This design was run with a modified .lib file in place of the original IHP SG13G2 PDK's. Gate delays, capacitances and power were changed (see the excerpt below), so these are not the results of the original IHP SG13G2. The PDK's .lef, .gds and wire RC files are unchanged.

===== config.mk =====
export PLATFORM = ihp-sg13g2
export DESIGN_NAME = line_tool_flat
export DESIGN_NICKNAME = d
export VERILOG_FILES = /design/src/rtl/line_tool_if.sv /design/src/rtl/line_tool.sv /design/src/flat_wrapper.sv
export SDC_FILE = /design/constraint.sdc
export NUM_CORES = 1
export LEC_CHECK = 0
export BUFFER_PORTS_ARGS = -buffer_cell sg13g2_buf_2
export CAP_MARGIN = 15
export CORE_MARGIN = 20
export CORE_UTILIZATION = 54
export CTS_BUF_LIST = sg13g2_buf_2
export CTS_CLUSTER_DIAMETER = 120
export DETAILED_ROUTE_END_ITERATION = 8
export GPL_TIMING_DRIVEN = 0
export LIB_FILES = /design/modified/sg13g2_stdcell_typ_1p20V_25C.lib
export MAX_ROUTING_LAYER = Metal4
export PLACE_DENSITY = 0.75
export SYNTH_ARGS = -nofsm -noshare
export SYNTH_HDL_FRONTEND = slang
export SYNTH_SLANG_ARGS = --single-unit

===== constraint.sdc =====
create_clock -name clk -period 5.36 [get_ports clk]
set_clock_uncertainty 0.15 [all_clocks]
set_input_delay 1.072 -clock clk [delete_from_list [all_inputs] [get_ports clk]]
set_output_delay 1.072 -clock clk [all_outputs]
set_load 0.1 [all_outputs]

===== src/rtl/line_tool_if.sv =====
// rtl/line_tool_if.sv - cursor/button inputs and canvas pixel-write outputs of the line tool
interface line_tool_if #(
  parameter int WIDTH       = 640,
  parameter int HEIGHT      = 480,
  parameter int COLOR_WIDTH = 8
);
  localparam int XW = $clog2(WIDTH);
  localparam int YW = $clog2(HEIGHT);

  logic                   enable;
  logic [XW-1:0]          cursor_x;
  logic [YW-1:0]          cursor_y;
  logic [COLOR_WIDTH-1:0] input_color;
  logic [XW-1:0]          pixel_x;
  logic [YW-1:0]          pixel_y;
  logic [COLOR_WIDTH-1:0] pixel_color;
  logic                   pixel_valid;
  logic                   busy;

  // Mouse/colour source side
  modport master (
    output enable, cursor_x, cursor_y, input_color,
    input  pixel_x, pixel_y, pixel_color, pixel_valid, busy
  );

  // Line tool side
  modport slave (
    input  enable, cursor_x, cursor_y, input_color,
    output pixel_x, pixel_y, pixel_color, pixel_valid, busy
  );
endinterface


===== src/rtl/line_tool.sv =====
// rtl/line_tool.sv - two-point line tool: press/release anchors, Bresenham rasteriser, one pixel per clock
module line_tool #(
  parameter int WIDTH       = 640,
  parameter int HEIGHT      = 480,
  parameter int COLOR_WIDTH = 8
) (
  input  logic        clk,
  input  logic        reset_n,
  line_tool_if.slave  bus
);
  localparam int XW = $clog2(WIDTH);
  localparam int YW = $clog2(HEIGHT);
  localparam int AW = ((XW > YW) ? XW : YW) + 3;

  typedef enum logic [1:0] {IDLE, ARMED, SETUP, DRAW} state_t;

  state_t                  state_q, state_d;
  logic                    en_q;      // registered enable (enable_d)
  logic                    init_q;    // low only on the first cycle out of reset
  logic [XW-1:0]           x0_q, x1_q;
  logic [YW-1:0]           y0_q, y1_q;
  logic [COLOR_WIDTH-1:0]  col_q;
  logic signed [AW-1:0]    dx_q, dy_q, err_q;
  logic                    sx_neg_q, sy_neg_q;
  logic [XW-1:0]           pixel_x_q;
  logic [YW-1:0]           pixel_y_q;
  logic [COLOR_WIDTH-1:0]  pixel_color_q;
  logic                    pixel_valid_q, busy_q;

  // The pixel registers double as the Bresenham cursor (cx, cy) while drawing.
  logic                    press, at_end, step_x, step_y;
  logic [XW-1:0]           dx_abs;
  logic [YW-1:0]           dy_abs;
  logic signed [AW-1:0]    dx_c, dy_c, e2, err_d;

  function automatic logic [XW-1:0] clamp_x(input logic [XW-1:0] v);
    return (32'(v) >= WIDTH) ? XW'(WIDTH - 1) : v;
  endfunction

  function automatic logic [YW-1:0] clamp_y(input logic [YW-1:0] v);
    return (32'(v) >= HEIGHT) ? YW'(HEIGHT - 1) : v;
  endfunction

  // A button already held when reset is released must not count as a press.
  assign press  = bus.enable & ~en_q & init_q;
  assign at_end = (pixel_x_q == x1_q) && (pixel_y_q == y1_q);

  assign dx_abs = (x1_q > x0_q) ? (x1_q - x0_q) : (x0_q - x1_q);
  assign dy_abs = (y1_q > y0_q) ? (y1_q - y0_q) : (y0_q - y1_q);
  assign dx_c   = $signed(AW'(dx_abs));
  assign dy_c   = -$signed(AW'(dy_abs));

  // Both axis decisions use the pre-update error term.
  assign e2     = err_q <<< 1;
  assign step_x = (e2 >= dy_q);
  assign step_y = (e2 <= dx_q);
  assign err_d  = err_q + (step_x ? dy_q : '0) + (step_y ? dx_q : '0);

  // State register
  always_ff @(posedge clk or negedge reset_n) begin
    if (!reset_n) state_q <= IDLE;
    else          state_q <= state_d;
  end

  // Next-state logic: press arms, release sets up, drawing ends on the endpoint
  always_comb begin
    state_d = state_q;
    case (state_q)
      IDLE:    if (press)       state_d = ARMED;
      ARMED:   if (!bus.enable) state_d = SETUP;
      SETUP:                    state_d = DRAW;
      DRAW:    if (at_end)      state_d = IDLE;
      default:                  state_d = IDLE;
    endcase
  end

  // Endpoint capture, line setup and per-pixel Bresenham stepping
  always_ff @(posedge clk or negedge reset_n) begin
    if (!reset_n) begin
      en_q          <= 1'b0;
      init_q        <= 1'b0;
      x0_q          <= '0;
      y0_q          <= '0;
      x1_q          <= '0;
      y1_q          <= '0;
      col_q         <= '0;
      dx_q          <= '0;
      dy_q          <= '0;
      err_q         <= '0;
      sx_neg_q      <= 1'b0;
      sy_neg_q      <= 1'b0;
      pixel_x_q     <= '0;
      pixel_y_q     <= '0;
      pixel_color_q <= '0;
      pixel_valid_q <= 1'b0;
      busy_q        <= 1'b0;
    end else begin
      en_q   <= bus.enable;
      init_q <= 1'b1;
      case (state_q)
        IDLE: begin
          if (press) begin
            x0_q <= clamp_x(bus.cursor_x);
            y0_q <= clamp_y(bus.cursor_y);
          end
        end
        ARMED: begin
          if (!bus.enable) begin
            x1_q   <= clamp_x(bus.cursor_x);
            y1_q   <= clamp_y(bus.cursor_y);
            col_q  <= bus.input_color;
            busy_q <= 1'b1;
          end
        end
        SETUP: begin
          dx_q          <= dx_c;
          dy_q          <= dy_c;
          err_q         <= dx_c + dy_c;
          sx_neg_q      <= !(x0_q < x1_q);
          sy_neg_q      <= !(y0_q < y1_q);
          pixel_x_q     <= x0_q;
          pixel_y_q     <= y0_q;
          pixel_color_q <= col_q;
          pixel_valid_q <= 1'b1;
        end
        DRAW: begin
          if (at_end) begin
            pixel_valid_q <= 1'b0;
            busy_q        <= 1'b0;
          end else begin
            err_q <= err_d;
            if (step_x) pixel_x_q <= sx_neg_q ? pixel_x_q - XW'(1) : pixel_x_q + XW'(1);
            if (step_y) pixel_y_q <= sy_neg_q ? pixel_y_q - YW'(1) : pixel_y_q + YW'(1);
          end
        end
        default: ;
      endcase
    end
  end

  assign bus.pixel_x     = pixel_x_q;
  assign bus.pixel_y     = pixel_y_q;
  assign bus.pixel_color = pixel_color_q;
  assign bus.pixel_valid = pixel_valid_q;
  assign bus.busy        = busy_q;
endmodule


===== src/flat_wrapper.sv =====
// flat-port wrapper written by rule: the top's interface ports become plain ports
module line_tool_flat 
#(
  parameter int WIDTH       = 640,
  parameter int HEIGHT      = 480,
  parameter int COLOR_WIDTH = 8
)
  (clk, reset_n, bus_enable, bus_cursor_x, bus_cursor_y, bus_input_color, bus_pixel_x, bus_pixel_y, bus_pixel_color, bus_pixel_valid, bus_busy);
  line_tool_if #(.WIDTH(WIDTH), .HEIGHT(HEIGHT), .COLOR_WIDTH(COLOR_WIDTH)) bus_i ();
  input  logic clk;
  input  logic reset_n;
  input wire logic [$bits(bus_i.enable)-1:0] bus_enable;
  input wire logic [$bits(bus_i.cursor_x)-1:0] bus_cursor_x;
  input wire logic [$bits(bus_i.cursor_y)-1:0] bus_cursor_y;
  input wire logic [$bits(bus_i.input_color)-1:0] bus_input_color;
  output wire logic [$bits(bus_i.pixel_x)-1:0] bus_pixel_x;
  output wire logic [$bits(bus_i.pixel_y)-1:0] bus_pixel_y;
  output wire logic [$bits(bus_i.pixel_color)-1:0] bus_pixel_color;
  output wire logic [$bits(bus_i.pixel_valid)-1:0] bus_pixel_valid;
  output wire logic [$bits(bus_i.busy)-1:0] bus_busy;
  assign bus_i.enable = bus_enable;
  assign bus_i.cursor_x = bus_cursor_x;
  assign bus_i.cursor_y = bus_cursor_y;
  assign bus_i.input_color = bus_input_color;
  assign bus_pixel_x = bus_i.pixel_x;
  assign bus_pixel_y = bus_i.pixel_y;
  assign bus_pixel_color = bus_i.pixel_color;
  assign bus_pixel_valid = bus_i.pixel_valid;
  assign bus_busy = bus_i.busy;
  line_tool #(.WIDTH(WIDTH), .HEIGHT(HEIGHT), .COLOR_WIDTH(COLOR_WIDTH)) u_core (.clk(clk), .reset_n(reset_n), .bus(bus_i));
endmodule

===== ihp-sg13g2_excerpts/config.mk =====
# Some lines of ihp-sg13g2/config.mk
# A value set with ?= is a default, which the design's own settings replace.
export DONT_USE_CELLS += \
sg13g2_lgcp_1 \
sg13g2_sighold \
sg13g2_slgcp_1 \
sg13g2_dfrbp_2
export IO_PLACER_V ?= Metal2
export IO_PLACER_H ?= Metal3
export MIN_ROUTING_LAYER    ?= Metal2
export MAX_ROUTING_LAYER    ?= Metal5

===== ihp-sg13g2_excerpts/tech.lef =====
# Some lines of ihp-sg13g2/lef/sg13g2_tech.lef
LAYER Metal2
  TYPE ROUTING ;
  DIRECTION VERTICAL ;
  PITCH 0.48 ;
  WIDTH 0.20 ;
END Metal2
LAYER Metal3
  TYPE ROUTING ;
  DIRECTION HORIZONTAL ;
  PITCH 0.42 ;
  WIDTH 0.20 ;
END Metal3
LAYER Metal4
  TYPE ROUTING ;
  DIRECTION VERTICAL ;
  PITCH 0.48 ;
  WIDTH 0.20 ;
END Metal4
LAYER Metal5
  TYPE ROUTING ;
  DIRECTION HORIZONTAL ;
  PITCH 0.42 ;
  WIDTH 0.20 ;
END Metal5
# Some lines of ihp-sg13g2/lef/sg13g2_stdcell.lef
SITE CoreSite
  CLASS CORE ;
  SIZE 0.48 BY 3.78 ;
END CoreSite

===== ihp-sg13g2_excerpts/setRC.tcl =====
# Some lines of ihp-sg13g2/setRC.tcl
# Resistance in kohm and capacitance in pF, per um of wire. Final timing uses extracted values instead.
set_layer_rc -layer Metal2 -resistance 2.53519E-03 -capacitance 1.69121E-04
set_layer_rc -layer Metal3 -resistance 1.54329E-03 -capacitance 1.82832E-04
set_layer_rc -layer Metal4 -resistance 6.31424E-04 -capacitance 1.66454E-04
set_layer_rc -layer Metal5 -resistance 6.84051E-04 -capacitance 8.57431E-05
set_wire_rc -signal -resistance 2.07259E-03 -capacitance 1.73072E-04
set_wire_rc -clock -resistance 2.48603E-03 -capacitance 1.44812E-04

===== ihp-sg13g2_excerpts/modified/cells.lib =====
/* Modified .lib (not the original IHP SG13G2 values) */
/* Excerpt of the modified library that the flow read. Cells: for some kinds of gate, the type with
   the most total area after synthesis of run 1. Some cells of the worst setup path after layout of
   run 1 are included. Some of that path's arcs have their delay table, with only the index points
   near the path's slews and loads. Where several tables fit an arc's edges, the slowest sets its
   delay; tables that set no delay on this path are left out. Further tables are examples, with
   their first few index points only. Other cells, attributes and tables are omitted. */
/* /design/modified/sg13g2_stdcell_typ_1p20V_25C.lib (modified) */
library (sg13g2_stdcell_typ_1p20V_25C) {
  delay_model : table_lookup;
  capacitive_load_unit (1,pf);
  leakage_power_unit : "1pW";
  time_unit : "1ns";
  voltage_unit : "1V";
  nom_voltage : 1.2;
  power_lut_template (POWER_7x7ds1) {
    variable_1 : input_transition_time;
    variable_2 : total_output_net_capacitance;
  }
  lu_table_template (TIMING_DELAY_7x7ds1) {
    variable_1 : input_net_transition;
    variable_2 : total_output_net_capacitance;
  }
  power_lut_template (passive_POWER_7x1ds1) {
    variable_1 : input_transition_time;
  }
  cell (sg13g2_a21oi_1) {
    area : 9.072;
    cell_leakage_power : 160.268;
    pin (Y) {
      direction : "output";
      function : "!((A1*A2)+B1)";
    }
    pin (A1) {
      direction : "input";
      capacitance : 0.00247141;
    }
    pin (A2) {
      direction : "input";
      capacitance : 0.00250058;
    }
    pin (B1) {
      direction : "input";
      capacitance : 0.0023602;
    }
  }
  cell (sg13g2_a22oi_1) {
    area : 10.8486;
    pin (Y) {
      direction : "output";
      function : "!((A1*A2)+(B1*B2))";
      timing () {
        related_pin : "A1";
        timing_sense : negative_unate;
        timing_type : combinational;
        when : "(A2 * B1)";
        cell_fall (TIMING_DELAY_7x7ds1) {
          index_1 ("0.0186, 0.0966");
          index_2 ("0.001, 0.0234");
          values ( \
            "0.0809696, 0.254199", \
            "0.138477, 0.33071" \
          );
        }
      }
    }
    pin (A1) {
      direction : "input";
      capacitance : 0.00254496;
    }
    pin (A2) {
      direction : "input";
      capacitance : 0.00253847;
    }
    pin (B1) {
      direction : "input";
      capacitance : 0.00249105;
    }
    pin (B2) {
      direction : "input";
      capacitance : 0.00247262;
    }
  }
  cell (sg13g2_and2_1) {
    area : 9.072;
    cell_leakage_power : 133.482;
    pin (X) {
      direction : "output";
      function : "(A*B)";
      timing () {
        related_pin : "A";
        timing_sense : positive_unate;
        timing_type : combinational;
        cell_rise (TIMING_DELAY_7x7ds1) {
          index_1 ("0.0186, 0.0966");
          index_2 ("0.001, 0.0234, 0.039");
          values ( \
            "0.0676235, 0.137784, 0.182361", \
            "0.100457, 0.17161, 0.216109" \
          );
        }
      }
    }
    pin (A) {
      direction : "input";
      capacitance : 0.00221203;
    }
    pin (B) {
      direction : "input";
      capacitance : 0.00220642;
    }
  }
  cell (sg13g2_buf_1) {
    area : 7.2576;
    cell_leakage_power : 113.627;
    pin (X) {
      direction : "output";
      function : "A";
    }
    pin (A) {
      direction : "input";
      capacitance : 0.00210495;
    }
  }
  cell (sg13g2_buf_8) {
    area : 23.5872;
    pin (X) {
      direction : "output";
      function : "A";
      timing () {
        related_pin : "A";
        timing_sense : positive_unate;
        timing_type : combinational;
        cell_rise (TIMING_DELAY_7x7ds1) {
          index_1 ("0.0966, 0.174");
          index_2 ("0.001, 0.1872");
          values ( \
            "0.121782, 0.218004", \
            "0.153759, 0.252533" \
          );
        }
      }
    }
    pin (A) {
      direction : "input";
      capacitance : 0.00796618;
    }
  }
  cell (sg13g2_dfrbpq_1) {
    area : 48.9888;
    cell_leakage_power : 433.939;
    pin (Q) {
      direction : "output";
      function : "IQ";
      timing () {
        related_pin : "CLK";
        timing_sense : non_unate;
        timing_type : rising_edge;
        cell_fall (TIMING_DELAY_7x7ds1) {
          index_1 ("0.0186, 0.0966, 0.174");
          index_2 ("0.001, 0.0234");
          values ( \
            "0.195942, 0.26558", \
            "0.243705, 0.313503", \
            "0.275815, 0.345576" \
          );
        }
      }
    }
    pin (CLK) {
      direction : "input";
      capacitance : 0.00196647;
      internal_power () {
        rise_power (passive_POWER_7x1ds1) {
          index_1 ("0.0186, 0.0966, 0.174");
          values ( \
            "0.0117096, 0.0113001, 0.0113281" \
          );
        }
      }
    }
    pin (D) {
      direction : "input";
      capacitance : 0.00100793;
    }
    pin (RESET_B) {
      direction : "input";
      capacitance : 0.00361153;
    }
    ff (IQ,IQN) {
      clear : "RESET_B'";
      clocked_on : "CLK";
      next_state : "D";
    }
  }
  cell (sg13g2_inv_1) {
    area : 5.4432;
    cell_leakage_power : 102.695;
    pin (Y) {
      direction : "output";
      function : "!(A)";
      timing () {
        related_pin : "A";
        timing_sense : negative_unate;
        timing_type : combinational;
        cell_rise (TIMING_DELAY_7x7ds1) {
          index_1 ("0.0186, 0.0966");
          index_2 ("0.001, 0.0234");
          values ( \
            "0.0226212, 0.0933866", \
            "0.0438167, 0.140117" \
          );
        }
      }
    }
    pin (A) {
      direction : "input";
      capacitance : 0.00272408;
    }
  }
  cell (sg13g2_mux2_1) {
    area : 18.144;
    cell_leakage_power : 266.046;
    pin (X) {
      direction : "output";
      function : "(!S*A0)+(S*A1)";
      timing () {
        related_pin : "A0";
        timing_sense : positive_unate;
        timing_type : combinational;
        cell_rise (TIMING_DELAY_7x7ds1) {
          index_1 ("0.0186, 0.0966");
          index_2 ("0.001, 0.0234, 0.039");
          values ( \
            "0.0917597, 0.173782, 0.225339", \
            "0.133007, 0.215416, 0.267085" \
          );
        }
      }
    }
    pin (A0) {
      direction : "input";
      capacitance : 0.0025303;
    }
    pin (A1) {
      direction : "input";
      capacitance : 0.002625;
    }
    pin (S) {
      direction : "input";
      capacitance : 0.00459578;
    }
  }
  cell (sg13g2_nand2_1) {
    area : 7.2576;
    cell_leakage_power : 62.5591;
    pin (Y) {
      direction : "output";
      function : "!(A*B)";
      internal_power () {
        related_pin : "B";
        rise_power (POWER_7x7ds1) {
          index_1 ("0.0186, 0.0966");
          index_2 ("0.001, 0.0234");
          values ( \
            "0.00216751, 0.00233145", \
            "0.001998, 0.00218019" \
          );
        }
      }
    }
    pin (A) {
      direction : "input";
      capacitance : 0.00259734;
    }
    pin (B) {
      direction : "input";
      capacitance : 0.00268031;
    }
  }
  cell (sg13g2_nand2b_2) {
    area : 14.5152;
    pin (Y) {
      direction : "output";
      function : "!(!A_N*B)";
      timing () {
        related_pin : "A_N";
        timing_sense : positive_unate;
        timing_type : combinational;
        cell_fall (TIMING_DELAY_7x7ds1) {
          index_1 ("0.0966, 0.174");
          index_2 ("0.001, 0.0468");
          values ( \
            "0.171342, 0.317283", \
            "0.207955, 0.355692" \
          );
        }
      }
    }
    pin (A_N) {
      direction : "input";
      capacitance : 0.00197971;
    }
    pin (B) {
      direction : "input";
      capacitance : 0.00505409;
    }
  }
  cell (sg13g2_nor2_1) {
    area : 7.2576;
    cell_leakage_power : 66.3388;
    pin (Y) {
      direction : "output";
      function : "!(A+B)";
    }
    pin (A) {
      direction : "input";
      capacitance : 0.0022197;
    }
    pin (B) {
      direction : "input";
      capacitance : 0.00213091;
    }
  }
  cell (sg13g2_nor2b_1) {
    area : 9.072;
    pin (Y) {
      direction : "output";
      function : "!(A+!B_N)";
      timing () {
        related_pin : "B_N";
        timing_sense : positive_unate;
        timing_type : combinational;
        cell_fall (TIMING_DELAY_7x7ds1) {
          index_1 ("0.0186, 0.0966");
          index_2 ("0.001, 0.0234, 0.039");
          values ( \
            "0.0654109, 0.12534, 0.164186", \
            "0.102479, 0.163719, 0.202652" \
          );
        }
      }
    }
    pin (A) {
      direction : "input";
      capacitance : 0.00213414;
    }
    pin (B_N) {
      direction : "input";
      capacitance : 0.00165413;
    }
  }
  cell (sg13g2_o21ai_1) {
    area : 9.072;
    cell_leakage_power : 163.366;
    pin (Y) {
      direction : "output";
      function : "!((A1+A2)*B1)";
      timing () {
        related_pin : "A1";
        timing_sense : negative_unate;
        timing_type : combinational;
        cell_fall (TIMING_DELAY_7x7ds1) {
          index_1 ("0.0186, 0.0966, 0.174");
          index_2 ("0.001, 0.0234");
          values ( \
            "0.0671969, 0.205007", \
            "0.106158, 0.256005", \
            "0.130335, 0.299132" \
          );
        }
      }
      internal_power () {
        related_pin : "B1";
        rise_power (POWER_7x7ds1) {
          index_1 ("0.0186, 0.0966");
          index_2 ("0.001, 0.0234");
          values ( \
            "0.00255469, 0.00332939", \
            "0.00232333, 0.00297335" \
          );
        }
      }
    }
    pin (A1) {
      direction : "input";
      capacitance : 0.00279839;
    }
    pin (A2) {
      direction : "input";
      capacitance : 0.0027727;
    }
    pin (B1) {
      direction : "input";
      capacitance : 0.00266399;
    }
  }
  cell (sg13g2_or4_1) {
    area : 14.5152;
    cell_leakage_power : 94.3228;
    pin (X) {
      direction : "output";
      function : "(A+B+C+D)";
      timing () {
        related_pin : "A";
        timing_sense : positive_unate;
        timing_type : combinational;
        cell_fall (TIMING_DELAY_7x7ds1) {
          index_1 ("0.0186, 0.0966");
          index_2 ("0.001, 0.0234, 0.039");
          values ( \
            "0.236633, 0.347081, 0.399231", \
            "0.269888, 0.380309, 0.433372" \
          );
        }
      }
    }
    pin (A) {
      direction : "input";
      capacitance : 0.00238082;
    }
    pin (B) {
      direction : "input";
      capacitance : 0.00229738;
    }
    pin (C) {
      direction : "input";
      capacitance : 0.00226724;
    }
    pin (D) {
      direction : "input";
      capacitance : 0.00219171;
    }
  }
  cell (sg13g2_tiehi) {
    area : 7.2576;
    cell_leakage_power : 62.7114;
    pin (L_HI) {
      direction : "output";
      function : "1";
    }
  }
  cell (sg13g2_xnor2_1) {
    area : 14.5152;
    cell_leakage_power : 247.354;
    pin (Y) {
      direction : "output";
      function : "!(A^B)";
      timing () {
        related_pin : "A";
        timing_sense : non_unate;
        timing_type : combinational;
        cell_rise (TIMING_DELAY_7x7ds1) {
          index_1 ("0.0186, 0.0966");
          index_2 ("0.001, 0.0234");
          values ( \
            "0.0603797, 0.206921", \
            "0.090951, 0.242627" \
          );
        }
      }
    }
    pin (A) {
      direction : "input";
      capacitance : 0.00500339;
    }
    pin (B) {
      direction : "input";
      capacitance : 0.0045286;
    }
  }
}

Results with the modified .lib:
The excerpt's cells in the synthesized netlist of run 1
Instances and area
  dfrbpq_1: number 113, total area 5535.7 µm²
  o21ai_1: number 166, total area 1506.0 µm²
  nand2_1: number 144, total area 1045.1 µm²
  xnor2_1: number 64, total area 929.0 µm²
  nor2_1: number 93, total area 675.0 µm²
  a21oi_1: number 74, total area 671.3 µm²
  buf_1: number 81, total area 587.9 µm²
  mux2_1: number 30, total area 544.3 µm²
  nor2b_1: number 42, total area 381.0 µm²
  a22oi_1: number 31, total area 336.3 µm²
  inv_1: number 49, total area 266.7 µm²
  and2_1: number 26, total area 235.9 µm²
  or4_1: number 11, total area 159.7 µm²
  buf_8: number 3, total area 70.8 µm²
  nand2b_2: number 3, total area 43.5 µm²
  tiehi: number 1, total area 7.3 µm²
  other types (22): number 306, total area 3392.9 µm²
  all cells: number 1237, total area 16388.3 µm²

Cell delays on the worst setup path of the routed design of run 1
Extracted parasitics: loads include the wires, and delays are computed at the effective capacitance, not at the whole load.
Launch
  path kind: register to register
  clock arrival at the launching flip-flop: 0.5414 ns
Arcs
  dfrbpq_1: timing arc CLK -> Q, transitions rise -> fall, wire delay to the input 0.0000 ns, input transition 0.0537 ns, output load 0.0083 pF, arc delay 0.2401 ns
  buf_8: timing arc A -> X, transitions fall -> fall, wire delay to the input 0.0001 ns, input transition 0.0436 ns, output load 0.0375 pF, arc delay 0.1141 ns
  nor2b_1: timing arc B_N -> Y, transitions fall -> fall, wire delay to the input 0.0005 ns, input transition 0.0381 ns, output load 0.0084 pF, arc delay 0.0947 ns
  or4_1: timing arc A -> X, transitions fall -> fall, wire delay to the input 0.0000 ns, input transition 0.0431 ns, output load 0.0044 pF, arc delay 0.2641 ns
  a221oi_1: timing arc A1 -> Y, transitions fall -> rise, wire delay to the input 0.0000 ns, input transition 0.0580 ns, output load 0.0052 pF, arc delay 0.2884 ns
  a21o_1: timing arc B1 -> X, transitions rise -> rise, wire delay to the input 0.0001 ns, input transition 0.2483 ns, output load 0.0061 pF, arc delay 0.2528 ns
  a21o_1: timing arc A1 -> X, transitions rise -> rise, wire delay to the input 0.0000 ns, input transition 0.0820 ns, output load 0.0118 pF, arc delay 0.2619 ns
  buf_8: timing arc A -> X, transitions rise -> rise, wire delay to the input 0.0001 ns, input transition 0.1140 ns, output load 0.0313 pF, arc delay 0.1447 ns
  a22oi_1: timing arc A1 -> Y, transitions rise -> fall, wire delay to the input 0.0001 ns, input transition 0.0421 ns, output load 0.0068 pF, arc delay 0.1447 ns
  nand2b_2: timing arc A_N -> Y, transitions fall -> fall, wire delay to the input 0.0001 ns, input transition 0.1695 ns, output load 0.0102 pF, arc delay 0.2356 ns
  a22oi_1: timing arc A2 -> Y, transitions fall -> rise, wire delay to the input 0.0001 ns, input transition 0.0806 ns, output load 0.0052 pF, arc delay 0.2009 ns
  buf_4: timing arc A -> X, transitions rise -> rise, wire delay to the input 0.0001 ns, input transition 0.1640 ns, output load 0.0122 pF, arc delay 0.1922 ns
  (+12 left out)
  buf_1: timing arc A -> X, transitions rise -> rise, wire delay to the input 0.0000 ns, input transition 0.0318 ns, output load 0.0082 pF, arc delay 0.0992 ns
  buf_1: timing arc A -> X, transitions rise -> rise, wire delay to the input 0.0002 ns, input transition 0.0549 ns, output load 0.0106 pF, arc delay 0.1213 ns
  buf_1: timing arc A -> X, transitions rise -> rise, wire delay to the input 0.0002 ns, input transition 0.0678 ns, output load 0.0094 pF, arc delay 0.1242 ns
  buf_1: timing arc A -> X, transitions rise -> rise, wire delay to the input 0.0002 ns, input transition 0.0626 ns, output load 0.0045 pF, arc delay 0.1025 ns
  buf_1: timing arc A -> X, transitions rise -> rise, wire delay to the input 0.0000 ns, input transition 0.0383 ns, output load 0.0068 pF, arc delay 0.0975 ns
  buf_1: timing arc A -> X, transitions rise -> rise, wire delay to the input 0.0001 ns, input transition 0.0481 ns, output load 0.0055 pF, arc delay 0.0982 ns
  buf_1: timing arc A -> X, transitions rise -> rise, wire delay to the input 0.0001 ns, input transition 0.0423 ns, output load 0.0049 pF, arc delay 0.0925 ns
  buf_1: timing arc A -> X, transitions rise -> rise, wire delay to the input 0.0001 ns, input transition 0.0390 ns, output load 0.0082 pF, arc delay 0.1035 ns
  a21oi_1: timing arc A2 -> Y, transitions rise -> fall, wire delay to the input 0.0000 ns, input transition 0.0554 ns, output load 0.0052 pF, arc delay 0.1382 ns
  nand2b_2: timing arc A_N -> Y, transitions fall -> fall, wire delay to the input 0.0000 ns, input transition 0.1414 ns, output load 0.0132 pF, arc delay 0.2314 ns
  o21ai_1: timing arc A2 -> Y, transitions fall -> rise, wire delay to the input 0.0003 ns, input transition 0.0827 ns, output load 0.0034 pF, arc delay 0.1452 ns
  o21ai_1: timing arc A1 -> Y, transitions rise -> fall, wire delay to the input 0.0000 ns, input transition 0.1392 ns, output load 0.0017 pF, arc delay 0.1244 ns
End of the path
  arrival: 6.0163 ns
  required time: 5.5939 ns
  setup slack: -0.4224 ns

Results with the modified .lib:
==> results of run 1 <==
power by group:
group | switching, uW | total, uW | internal (uW)
logic | 2230 | 4370 | 2140
clock network | 215 | 624 | 408
registers | 148 | 1840 | 1690
total | 2590 | 6830 | 4240
final cells by class:
class,instances,area share
Multi-Input combinational cell,962,0.520
Tie cell,1,0.000386
Clock buffer,64,0.0309
Sequential cell,113,0.295
Buffer,109,0.0502
Timing Repair Buffer,206,0.0880
Inverter,51,0.0157
routing by layer:
metal,GRT usage,wire length (um),up-vias
Metal5,-,0,-
Metal4,0.00845,3170,0
Metal3,0.181,17500,512
Metal2,0.276,19300,4425
Metal1,-,-,4826
repair_timing:
item / 4_1_cts / 5_1_grt
setup buffers: 51 / 43
resized for setup: 17 / 27
endpoints found under the setup margin: 4 / 8
pin swaps: 34 / 33
logic make-up (layout without fill, tap and decap cells):
group           after synthesis  after routing
flops                       113            113
mux                          30             30
simple gates                518            518
compound gates              312            312
xor+xnor                    102            102
buf+inv                     161            430
other cells                   1              1
worst reg2reg max path: cells and delay by family (launching register included):
kind | cells | stage delay, ns
buffers and inverters | 21 | 2.40
AOI/OAI and AO/OA | 10 | 1.99
and+or+nand+nor | 4 | 0.83
DFF | 1 | 0.24
registers in the layout, indices dropped and copies added, names as in the netlist, 9 cells and up:
| name | flops |
|---|---|
| u_core.bus.pixel_x | 10 |
| u_core.dy_q | 10 |
| u_core.y0_q | 9 |
| u_core.bus.pixel_y | 9 |
| u_core.err_q | 12 |
| u_core.x0_q | 10 |
| u_core.x1_q | 10 |
| u_core.y1_q | 9 |
| u_core.dx_q | 10 |
layout by cell type (no fill, tap or decap), types with 4 or more instances in the layout:
master      n
nor2b_1    40
nand3b_1    5
nor4_2      7
inv_1      49
nor3_2      4
a22oi_1    31
dfrbpq_2    4
nand2_2     5
a221oi_1   18
or4_1      11
nor3_1     24
xnor2_1    64
dfrbpq_1  109
o21ai_1   166
buf_8       6
mux2_1     30
nand2b_2    4
a21oi_2    13
buf_2     150
or3_1       8
or2_1      11
a21oi_1    67
nand4_1    20
xor2_1     38
and3_1      7
nand3_1    50
nor4_1     12
nand2_1   143
and2_1     25
a21o_1     16
buf_1     215
buf_4       8
nor2_1     92
nand2b_1   43
final timing paths:
check	slack (ns)	cells past startpoint	start	end
setup / recovery	-0.42	35	u_core.err_q[1]	u_core.err_q[4]
hold / removal	0.24	2	u_core.bus.pixel_valid	u_core.bus.pixel_valid
setup reg to reg	-0.42	35	u_core.err_q[1]	u_core.err_q[4]
hold reg to reg	0.24	2	u_core.bus.pixel_valid	u_core.bus.pixel_valid
max in group asynchronous	3.25	5	reset_n	u_core.dy_q[3]
min in group asynchronous	1.12	3	reset_n	u_core.bus.pixel_x[6]
stage by stage:
step           total power (uW)  area [um^2]   util  hold slack (ns)
3_5_place_dp               5680        17400  0.588            0.220
6_report                   6830        18800  0.636            0.238
3_3_place_gp               5510        16900  0.572            0.218
2_1_floorplan              4800        16400      -            0.210
4_1_cts                    6560        18400  0.623            0.240
5_1_grt                    7240        18800  0.636            0.271
==> results by group, run 1 <==
Status
  • Status: complete, but fails checks
  • Failing checks: fanout limit, setup timing

Floorplanning
  • Io pins: 59
  • Die Area: 45900 um^2
  • Die Ht: ~210 um
  • Row count: 45
  • Core Area: 29600 um^2
  • Die width: 214 um
  • Initial Util: 0.555
  • # Taps: 0

STA
  • Setup ws final: -0.422 ns
  • Max-fanout violation count: 1
  • Max-slew violation count: 0
  • Peak Freq: roughly 170 MHz
  • Setup violators final: 4
  • Unrepaired setup endpoints after global routing: true
  • Slew HR: 0.727
  • Least-Margin Pin Slew: between 0.6 and 0.7 ns
  • Final Hold Fails: 0
  • Fin crit share: 1.08
  • Tmin final: 5.78 ns
  • Setup TNS: -0.877 ns

Clock network
  • TritonCTS clock tree: built
  • TritonCTS Buffers: 49
  • CTS Buffer Depth: 3
  • Worst-path clk slew: 0.05 ns
  • H-tree Lvls: 5
  • Num Clock Sinks: ~110
  • Clock root buffer: buf_2
  • Worst-skew pair later-pin latency: approximately 0.57 ns
  • # hold bufs at CTS: 0

Cells and area
  • Share of layout cells above drive strength 1: 0.139
  • Register Area: 5540 um^2
  • Non-filler cells, final: between 1500 and 2000
  • Antenna Cells: 0
  • Number of fill cells: 1586
  • Area grow syn2layout: 14.7%
  • Final Net Count: 1523
  • Area of the multi-input gates: 9780 um^2

Yosys
  • Syn avg cell area: 13.2 um^2
  • Main synth FF type: dfrbpq_1
  • Largest family of logic cells by synthesized area: simple AND/OR/NAND/NOR gates
  • Syn Std Cell Area: 16400 um^2
  • Compound-gate portion of the synthesized area: 0.188
  • Post-synthesis simple-gate area fraction: 0.276
  • XOR/XNOR Fraction of Synth Area: 0.0903
  • Synth Warn #: 1
  • Post-synth top area share: 0.338
  • Top cell types by occurrence after synthesis: o21ai_1, nand2_1, dfrbpq_1, nor2_1, buf_1
  • Synth cell types: 38
  • Post-synth top area cell: dfrbpq_1
  • Cells taking the most area after synthesis: dfrbpq_1, o21ai_1, nand2_1
  • FF+latch count, synth: 113
  • Sequential fraction of the synthesis area: 0.338
  • Synth Net Count: 1267
  • Top-count cell post-synth: o21ai_1
  • Mux share of post-synthesis cell area: 0.0332
  • Cells after Synth: around 1200

Global routing
  • Initial antenna violation count: 0
  • Gr usage total: 0.157
  • Gr ovfl total: 0
  • Vias in the first global route: 9183
  • First-pass GRT wire length: 60400 um
  • Largest net degree at the start of global routing: 17

Drt
  • DRT Wirelength: 40000 um
  • DR pass1 iterations: 5
  • DR WL/cell: 26.6 um
  • Vias per cell: 6.48
  • Routed Antenna Nets: 0
  • DRT iter0 DRCs: ~780
  • Drt drc: 0
  • Via count: 9763

Worst setup path
  • CP Data Required Time: 5.59 ns
  • Crit end category: register
  • Critical Path Slowest Stage Cell: a221oi_1
  • Worst EP arrival: 6.02 ns
  • CP Class: register to register
  • Slowest cell delay on critical path: 0.29 ns
  • CP top delay family: buffers and inverters
  • Most used cell, CP: buf_1
  • Crit-path max FO: 8
  • CP Buf/Inv Count: 21
  • CP startpoint kind: register

Run
  • Max-cap violations: 0

Placement
  • Placed Instances: 1357
  • Final HPWL DP: 30200 um
  • Gpl congestion: roughly 0.66
  • IO Port Bufs: 58
  • Post-Place Worst Slack: -0.450 ns

Power
  • P_leak: 0.815 uW
  • P per Cell Area: roughly 360 nW/um^2
  • VDD IR max: 6050 uV

Min path
  • Hold WC Path Type: register to register
Note: power is estimated with default switching activity, not from simulation.
==> run 2: changes to the inputs <==
--- a/config.mk
+++ b/config.mk
@@ -16,6 +16,7 @@
 export LIB_FILES = /design/modified/sg13g2_stdcell_typ_1p20V_25C.lib
 export MAX_ROUTING_LAYER = Metal4
 export PLACE_DENSITY = 0.75
+export RECOVER_POWER = 50
 export SYNTH_ARGS = -nofsm -noshare
 export SYNTH_HDL_FRONTEND = slang
 export SYNTH_SLANG_ARGS = --single-unit
Results with the modified .lib:
==> results by group, run 2 (synthesized netlist as in run 1, its figures left out) <==
Status
  • Status: complete, but fails checks (unchanged)
  • Failing checks: fanout limit, setup timing (unchanged)

Worst setup path
  • Crit-path max FO: 8 (unchanged)
  • CP startpoint kind: register (unchanged)
  • CP Data Required Time: 5.59 ns (about the same)
  • Most used cell, CP: buf_1 (unchanged)
  • CP Class: register to register (unchanged)
  • Crit end category: register (unchanged)
  • Critical Path Slowest Stage Cell: a221oi_1 (unchanged)
  • Worst EP arrival: 6.02 ns (about the same)
  • CP Buf/Inv Count: 21 (unchanged)
  • Slowest cell delay on critical path: 0.29 ns (about the same)
  • CP top delay family: buffers and inverters (unchanged)

Placement
  • Gpl congestion: 0.658 (unchanged)
  • Post-Place Worst Slack: -0.450 ns (unchanged)
  • Placed Instances: 1357 (unchanged)
  • Final HPWL DP: 30200 um (unchanged)
  • IO Port Bufs: 58 (unchanged)

Floorplanning
  • Io pins: 59 (unchanged)
  • Initial Util: 0.555 (unchanged)
  • Die Ht: 214 um (unchanged)
  • Row count: 45 (unchanged)
  • Die width: 214 um (unchanged)
  • # Taps: 0 (unchanged)
  • Die Area: 45900 um^2 (unchanged)
  • Core Area: 29600 um^2 (unchanged)

Global routing
  • Largest net degree at the start of global routing: 17 (unchanged)
  • Vias in the first global route: 9183 (unchanged)
  • Gr ovfl total: 0 (unchanged)
  • First-pass GRT wire length: 60400 um (unchanged)
  • Gr usage total: 0.157 (unchanged)
  • Initial antenna violation count: 0 (unchanged)

Cells and area
  • Number of flip-flops in the largest register: 12 (unchanged)
  • Commonest non-fill, non-tap cell in the layout: buf_1 (unchanged)
  • Top reg by flops: u_core.err_q (unchanged)
  • Non-filler cells, final: 1506 (unchanged)
  • Most frequent cells in the layout: buf_1, o21ai_1, buf_2 (unchanged)
  • Final Net Count: 1523 (unchanged)
  • Final core occ: 0.636 (about the same)
  • Number of fill cells: 1586 (unchanged)
  • Antenna Cells: 0 (unchanged)
  • Share of layout cells above drive strength 1: 0.138 (was 0.139)
  • Area grow syn2layout: 14.7% (about the same)

STA
  • Max-slew violation count: 0 (unchanged)
  • Tmin final: 5.78 ns (about the same)
  • Setup ws final: -0.422 ns (about the same)
  • Fin crit share: 1.08 (about the same)
  • Final Hold Fails: 0 (unchanged)
  • Peak Freq: 173 MHz (about the same)
  • Setup TNS: -0.879 ns (was -0.877 ns)
  • Unrepaired setup endpoints after global routing: true (unchanged)
  • Least-Margin Pin Slew: 0.685 ns (about the same)
  • Max-fanout violation count: 1 (unchanged)
  • Setup violators final: 4 (unchanged)
  • Slew HR: 0.727 (about the same)

Drt
  • DR pass1 iterations: 5 (unchanged)
  • DRT Wirelength: 40000 um (about the same)
  • Drt drc: 0 (unchanged)
  • Routed Antenna Nets: 0 (unchanged)
  • DRT iter0 DRCs: 782 (unchanged)
  • DR WL/cell: 26.6 um (about the same)
  • Via count: 9767 (was 9763)
  • Vias per cell: 6.49 (was 6.48)

Clock network
  • Worst-skew pair later-pin latency: 0.57 ns (about the same)
  • Worst-path clk slew: 0.05 ns (about the same)
  • CTS Buffer Depth: 3 (unchanged)
  • H-tree Lvls: 5 (unchanged)
  • Clock root buffer: buf_2 (unchanged)
  • TritonCTS clock tree: built (unchanged)
  • TritonCTS Buffers: 49 (unchanged)
  • Num Clock Sinks: 113 (unchanged)

Power
  • VDD IR max: 6060 uV (was 6050 uV)
  • P per Cell Area: 364 nW/um^2 (was 363 nW/um^2)
  • Total power: 6840 uW (was 6830 uW)
  • P_leak: 0.815 uW (about the same)

Run
  • Max-cap violations: 0 (unchanged)

Min path
  • Hold WC Path Type: register to register (unchanged)
[run 2: changes by cell type in the layout (fill, tap and decap cells not counted)]
cell   before  now
buf_1     215  216
buf_2     150  149
[run 2: worst min-delay path, stage by stage, from the launching register on]
cell and delay (ns):
dfrbpq_1 0.24, nand2_1 0.05, nand2_1 0.06
[run 2: metal layers]
metal | up-vias | routed length [um] | global-route usage
Metal1 | 4826 | - | -
Metal2 | 4424 | 19300 | 0.276
Metal3 | 517 | 17500 | 0.181
Metal4 | 0 | 3190 | 0.00845
Metal5 | - | 0 | -
[run 2: final timing paths]
kind                                   startpoint                     end  slack (ns)  cells past startpoint
min in group asynchronous                 reset_n   u_core.bus.pixel_x[6]        1.12                      3
max reg2reg                       u_core.err_q[1]         u_core.err_q[4]       -0.42                     35
min reg2reg                u_core.bus.pixel_valid  u_core.bus.pixel_valid        0.24                      2
min                        u_core.bus.pixel_valid  u_core.bus.pixel_valid        0.24                      2
max                               u_core.err_q[1]         u_core.err_q[4]       -0.42                     35
max in group asynchronous                 reset_n          u_core.dy_q[3]        3.25                      5
[run 2: through the flow]
| step | hold WS [ns] | area [um^2] |
|---|---|---|
| 2_1_floorplan | 0.210 | 16400 |
| 3_3_place_gp | 0.218 | 16900 |
| 3_5_place_dp | 0.220 | 17400 |
| 4_1_cts | 0.240 | 18400 |
| 5_1_grt | 0.271 | 18800 |
| 6_report | 0.238 | 18800 |
[run 2: cell type report]
| class | instances | area, um^2 | area share |
|---|---|---|---|
| repair buffers | 206 | 1650 | 0.0879 |
| clock buffers | 64 | 581 | 0.0309 |
| inverters | 51 | 296 | 0.0157 |
| tie cells | 1 | 7.26 | 0.000386 |
| flip-flops and latches | 113 | 5540 | 0.295 |
| multi-input cells | 962 | 9780 | 0.520 |
| plain buffers | 109 | 943 | 0.0502 |
[run 2: repair_timing]
action	CTS	global route
pin swaps	34	33
setup endpoints to repair	4	8
resized for setup	17	27
setup buffers	51	43
hold buffers	0	0
[run 2: power breakdown]
group	internal (uW)	switching [uW]
Sequential	1690	148
Clock	408	215
Combinational	2140	2230
Total	4240	2590
==> run 3: changes to the inputs <==
--- a/config.mk
+++ b/config.mk
@@ -7,15 +7,14 @@
 export LEC_CHECK = 0
 export BUFFER_PORTS_ARGS = -buffer_cell sg13g2_buf_2
 export CAP_MARGIN = 15
-export CORE_MARGIN = 20
-export CORE_UTILIZATION = 54
+export CORE_UTILIZATION = 30
 export CTS_BUF_LIST = sg13g2_buf_2
 export CTS_CLUSTER_DIAMETER = 120
 export DETAILED_ROUTE_END_ITERATION = 8
 export GPL_TIMING_DRIVEN = 0
 export LIB_FILES = /design/modified/sg13g2_stdcell_typ_1p20V_25C.lib
 export MAX_ROUTING_LAYER = Metal4
-export PLACE_DENSITY = 0.75
+export PLACE_DENSITY = 0.47
 export RECOVER_POWER = 50
 export SYNTH_ARGS = -nofsm -noshare
 export SYNTH_HDL_FRONTEND = slang
Results with the modified .lib:
==> results by group, run 3 (synthesized netlist as in run 1, its figures left out) <==
Drt
  • DRT Wirelength: 43000 um (was 40000 um)
  • Via count: 9309 (was 9767)
  • Vias per cell: 6.29 (was 6.49)
  • Routed Antenna Nets: 0 (unchanged)
  • Drt drc: 0 (unchanged)
  • DR pass1 iterations: 4 (was 5)
  • DRT iter0 DRCs: 453 (was 782)
  • DR WL/cell: 29.1 um (was 26.6 um)

STA
  • Max-slew violation count: 0 (unchanged)
  • Least-Margin Pin Slew: 0.825 ns (was 0.685 ns)
  • Setup TNS: -0.469 ns (was -0.879 ns)
  • Setup violators final: 4 (unchanged)
  • Tmin final: 5.54 ns (was 5.78 ns)
  • Final Hold Fails: 0 (unchanged)
  • Slew HR: 0.671 (was 0.727)
  • Peak Freq: 181 MHz (was 173 MHz)
  • Final hold slack: 0.239 ns (was 0.238 ns)
  • Max-fanout violation count: 1 (unchanged)
  • Setup ws final: -0.175 ns (was -0.422 ns)
  • Fin crit share: 1.03 (was 1.08)
  • Unrepaired setup endpoints after global routing: true (unchanged)

Worst setup path
  • Crit-path max FO: 8 (unchanged)
  • Worst r2r dst: u_core.err_q[11] (was u_core.err_q[4])
  • CP Data Required Time: 5.61 ns (was 5.59 ns)
  • CP Class: register to register (unchanged)
  • R2r worst-path depth: 23 (was 35)
  • Crit end category: register (unchanged)
  • CP startpoint kind: register (unchanged)
  • Worst setup startpoint: u_core.err_q[1] (unchanged)
  • Worst EP arrival: 5.79 ns (was 6.02 ns)
  • Worst reg-to-reg setup slack: -0.18 ns (was -0.42 ns)
  • Origin of the critical flop-to-flop path: u_core.err_q[1] (unchanged)

Clock network
  • Num Clock Sinks: 113 (unchanged)
  • H-tree Lvls: 5 (unchanged)
  • Clock root buffer: buf_2 (unchanged)
  • TritonCTS clock tree: built (unchanged)
  • TritonCTS Buffers: 49 (unchanged)
  • Worst-skew pair later-pin latency: 0.61 ns (was 0.57 ns)
  • Worst-path clk slew: 0.07 ns (was 0.05 ns)
  • # hold bufs at CTS: 0 (unchanged)
  • CTS Buffer Depth: 3 (unchanged)

Cells and area
  • Final Net Count: 1496 (was 1523)
  • Share of layout cells above drive strength 1: 0.133 (was 0.138)
  • Number of fill cells: 3691 (was 1586)
  • Register Area: 5540 um^2 (about the same)
  • Number of flip-flops in the largest register: 12 (unchanged)
  • Most frequent cells in the layout: buf_1, o21ai_1, buf_2 (unchanged)
  • Antenna Cells: 0 (unchanged)
  • Area grow syn2layout: 13.1% (was 14.7%)
  • Area of the multi-input gates: 9740 um^2 (was 9780 um^2)
  • Top reg by flops: u_core.err_q (unchanged)
  • Finished Cell Area: 18500 um^2 (was 18800 um^2)
  • Commonest non-fill, non-tap cell in the layout: buf_1 (unchanged)

Min path
  • Worst Hold Launch: u_core.col_q[5] (was u_core.bus.pixel_valid)
  • Hold WC Path Type: register to register (unchanged)
  • Hold EP: u_core.bus.pixel_color[5] (was u_core.bus.pixel_valid)
  • Worst Hold Depth: 1 (was 2)

Status
  • Failing checks: fanout limit, setup timing (unchanged)
  • Status: complete, but fails checks (unchanged)

Global routing
  • Initial antenna violation count: 0 (unchanged)
  • Largest net degree at the start of global routing: 17 (unchanged)
  • Gr ovfl total: 0 (unchanged)
  • Vias in the first global route: 9248 (was 9183)
  • Gr usage total: 0.108 (was 0.157)
  • First-pass GRT wire length: 64900 um (was 60400 um)

Power
  • Total power: 6770 uW (was 6840 uW)
  • Psw: 2560 uW (was 2590 uW)
  • Sequential share of power: 0.271 (was 0.269)
  • P per Cell Area: 365 nW/um^2 (was 364 nW/um^2)
  • P_leak: 2.42 uW (was 0.815 uW)
  • Pint: 4210 uW (was 4240 uW)
  • Gate power share: 0.635 (was 0.639)
  • Sw Share: 0.378 (was 0.379)
  • Clock Power Share: 0.094 (was 0.091)
  • VDD IR max: 4510 uV (was 6060 uV)

Placement
  • Final HPWL DP: 34100 um (was 30200 um)
  • Placement Cell Area: 17400 um^2 (about the same)
  • Gpl congestion: 0.599 (was 0.658)
  • IO Port Bufs: 58 (unchanged)

Floorplanning
  • Die Ht: 269 um (was 214 um)
  • # Taps: 0 (unchanged)
  • Initial Util: 0.305 (was 0.555)
  • Die Area: 72200 um^2 (was 45900 um^2)
  • Die width: 269 um (was 214 um)
  • Row count: 61 (was 45)
  • Io pins: 59 (unchanged)
  • Core Area: 53800 um^2 (was 29600 um^2)

Run
  • Max-cap violations: 0 (unchanged)
[run 3: cell types whose count changed in the layout (fill, tap and decap cells not counted), moves of 2 or more]
cell	change
a21oi_2	-2
buf_2	-2
dfrbpq_1	+2
dfrbpq_2	-2
buf_8	-2
buf_1	-24
a21oi_1	+2
[run 3: layout make-up]
type	instances	area share
Tie cell	1	0.000392
Buffer	109	0.0496
Sequential cell	113	0.299
Multi-Input combinational cell	962	0.526
Clock buffer	64	0.0313
Timing Repair Buffer	179	0.0783
Inverter	51	0.0158
[run 3: repair_timing]
item,4_1_cts,5_1_grt
pin swaps,35,40
endpoints found under the hold margin,0,0
setup endpoints to repair,5,7
gates resized for setup,16,16
setup buffers,46,25
[run 3: how the worst max path moves through the flow]
stage	to	slack [ns]	cells past startpoint
floorplan	u_core.err_q[11]	0.41	25
global placement	u_core.err_q[11]	-0.27	20
detailed placement	u_core.err_q[9]	-0.58	26
CTS	u_core.err_q[9]	-0.04	24
global route	u_core.err_q[11]	-0.58	24
finish	u_core.err_q[11]	-0.18	23
[run 3: worst max-delay path, cell delays in order (launching register included)]
cell and delay (ns):
dfrbpq_1 0.25, buf_8 0.11, inv_8 0.03, a221oi_1 0.31, a221oi_1 0.30, a21o_1 0.31, a21o_1 0.26, buf_8 0.14
a22oi_1 0.16, nand2b_2 0.20, a22oi_1 0.16, buf_4 0.16, a221oi_1 0.26, a221oi_1 0.18, a221oi_1 0.34, buf_4 0.23
nand3_1 0.15, a22oi_1 0.25, buf_2 0.21, nor4_2 0.06, or4_1 0.36, o21ai_1 0.26, a21o_1 0.30, nand4_1 0.17
[run 3: layer usage]
layer | GRT usage | up-vias | wire length, um
Metal3 | 0.126 | 212 | 19300
Metal2 | 0.193 | 4321 | 22300
Metal5 | - | - | 0
Metal1 | - | 4776 | -
Metal4 | 0.000476 | 0 | 1480
[run 3: through the flow]
stage / setup WS (ns) / utilization / std cells
2_1_floorplan: 0.414 / - / 1237
3_3_place_gp: -0.267 / 0.314 / 1295
3_5_place_dp: -0.575 / 0.323 / 1358
4_1_cts: -0.0383 / 0.341 / 1467
5_1_grt: -0.575 / 0.345 / 1479
6_report: -0.175 / 0.345 / 1479
[run 3: power groups by stage]
| stage | clock network, uW | registers, uW | logic (uW) |
|---|---|---|---|
| after floorplan | 0 | 2120 | 2680 |
| after global placement | 0 | 1860 | 3780 |
| after detailed placement | 0 | 1860 | 3890 |
| after CTS | 642 | 1840 | 4210 |
| after global routing | 692 | 1860 | 4730 |
| final | 639 | 1830 | 4300 |
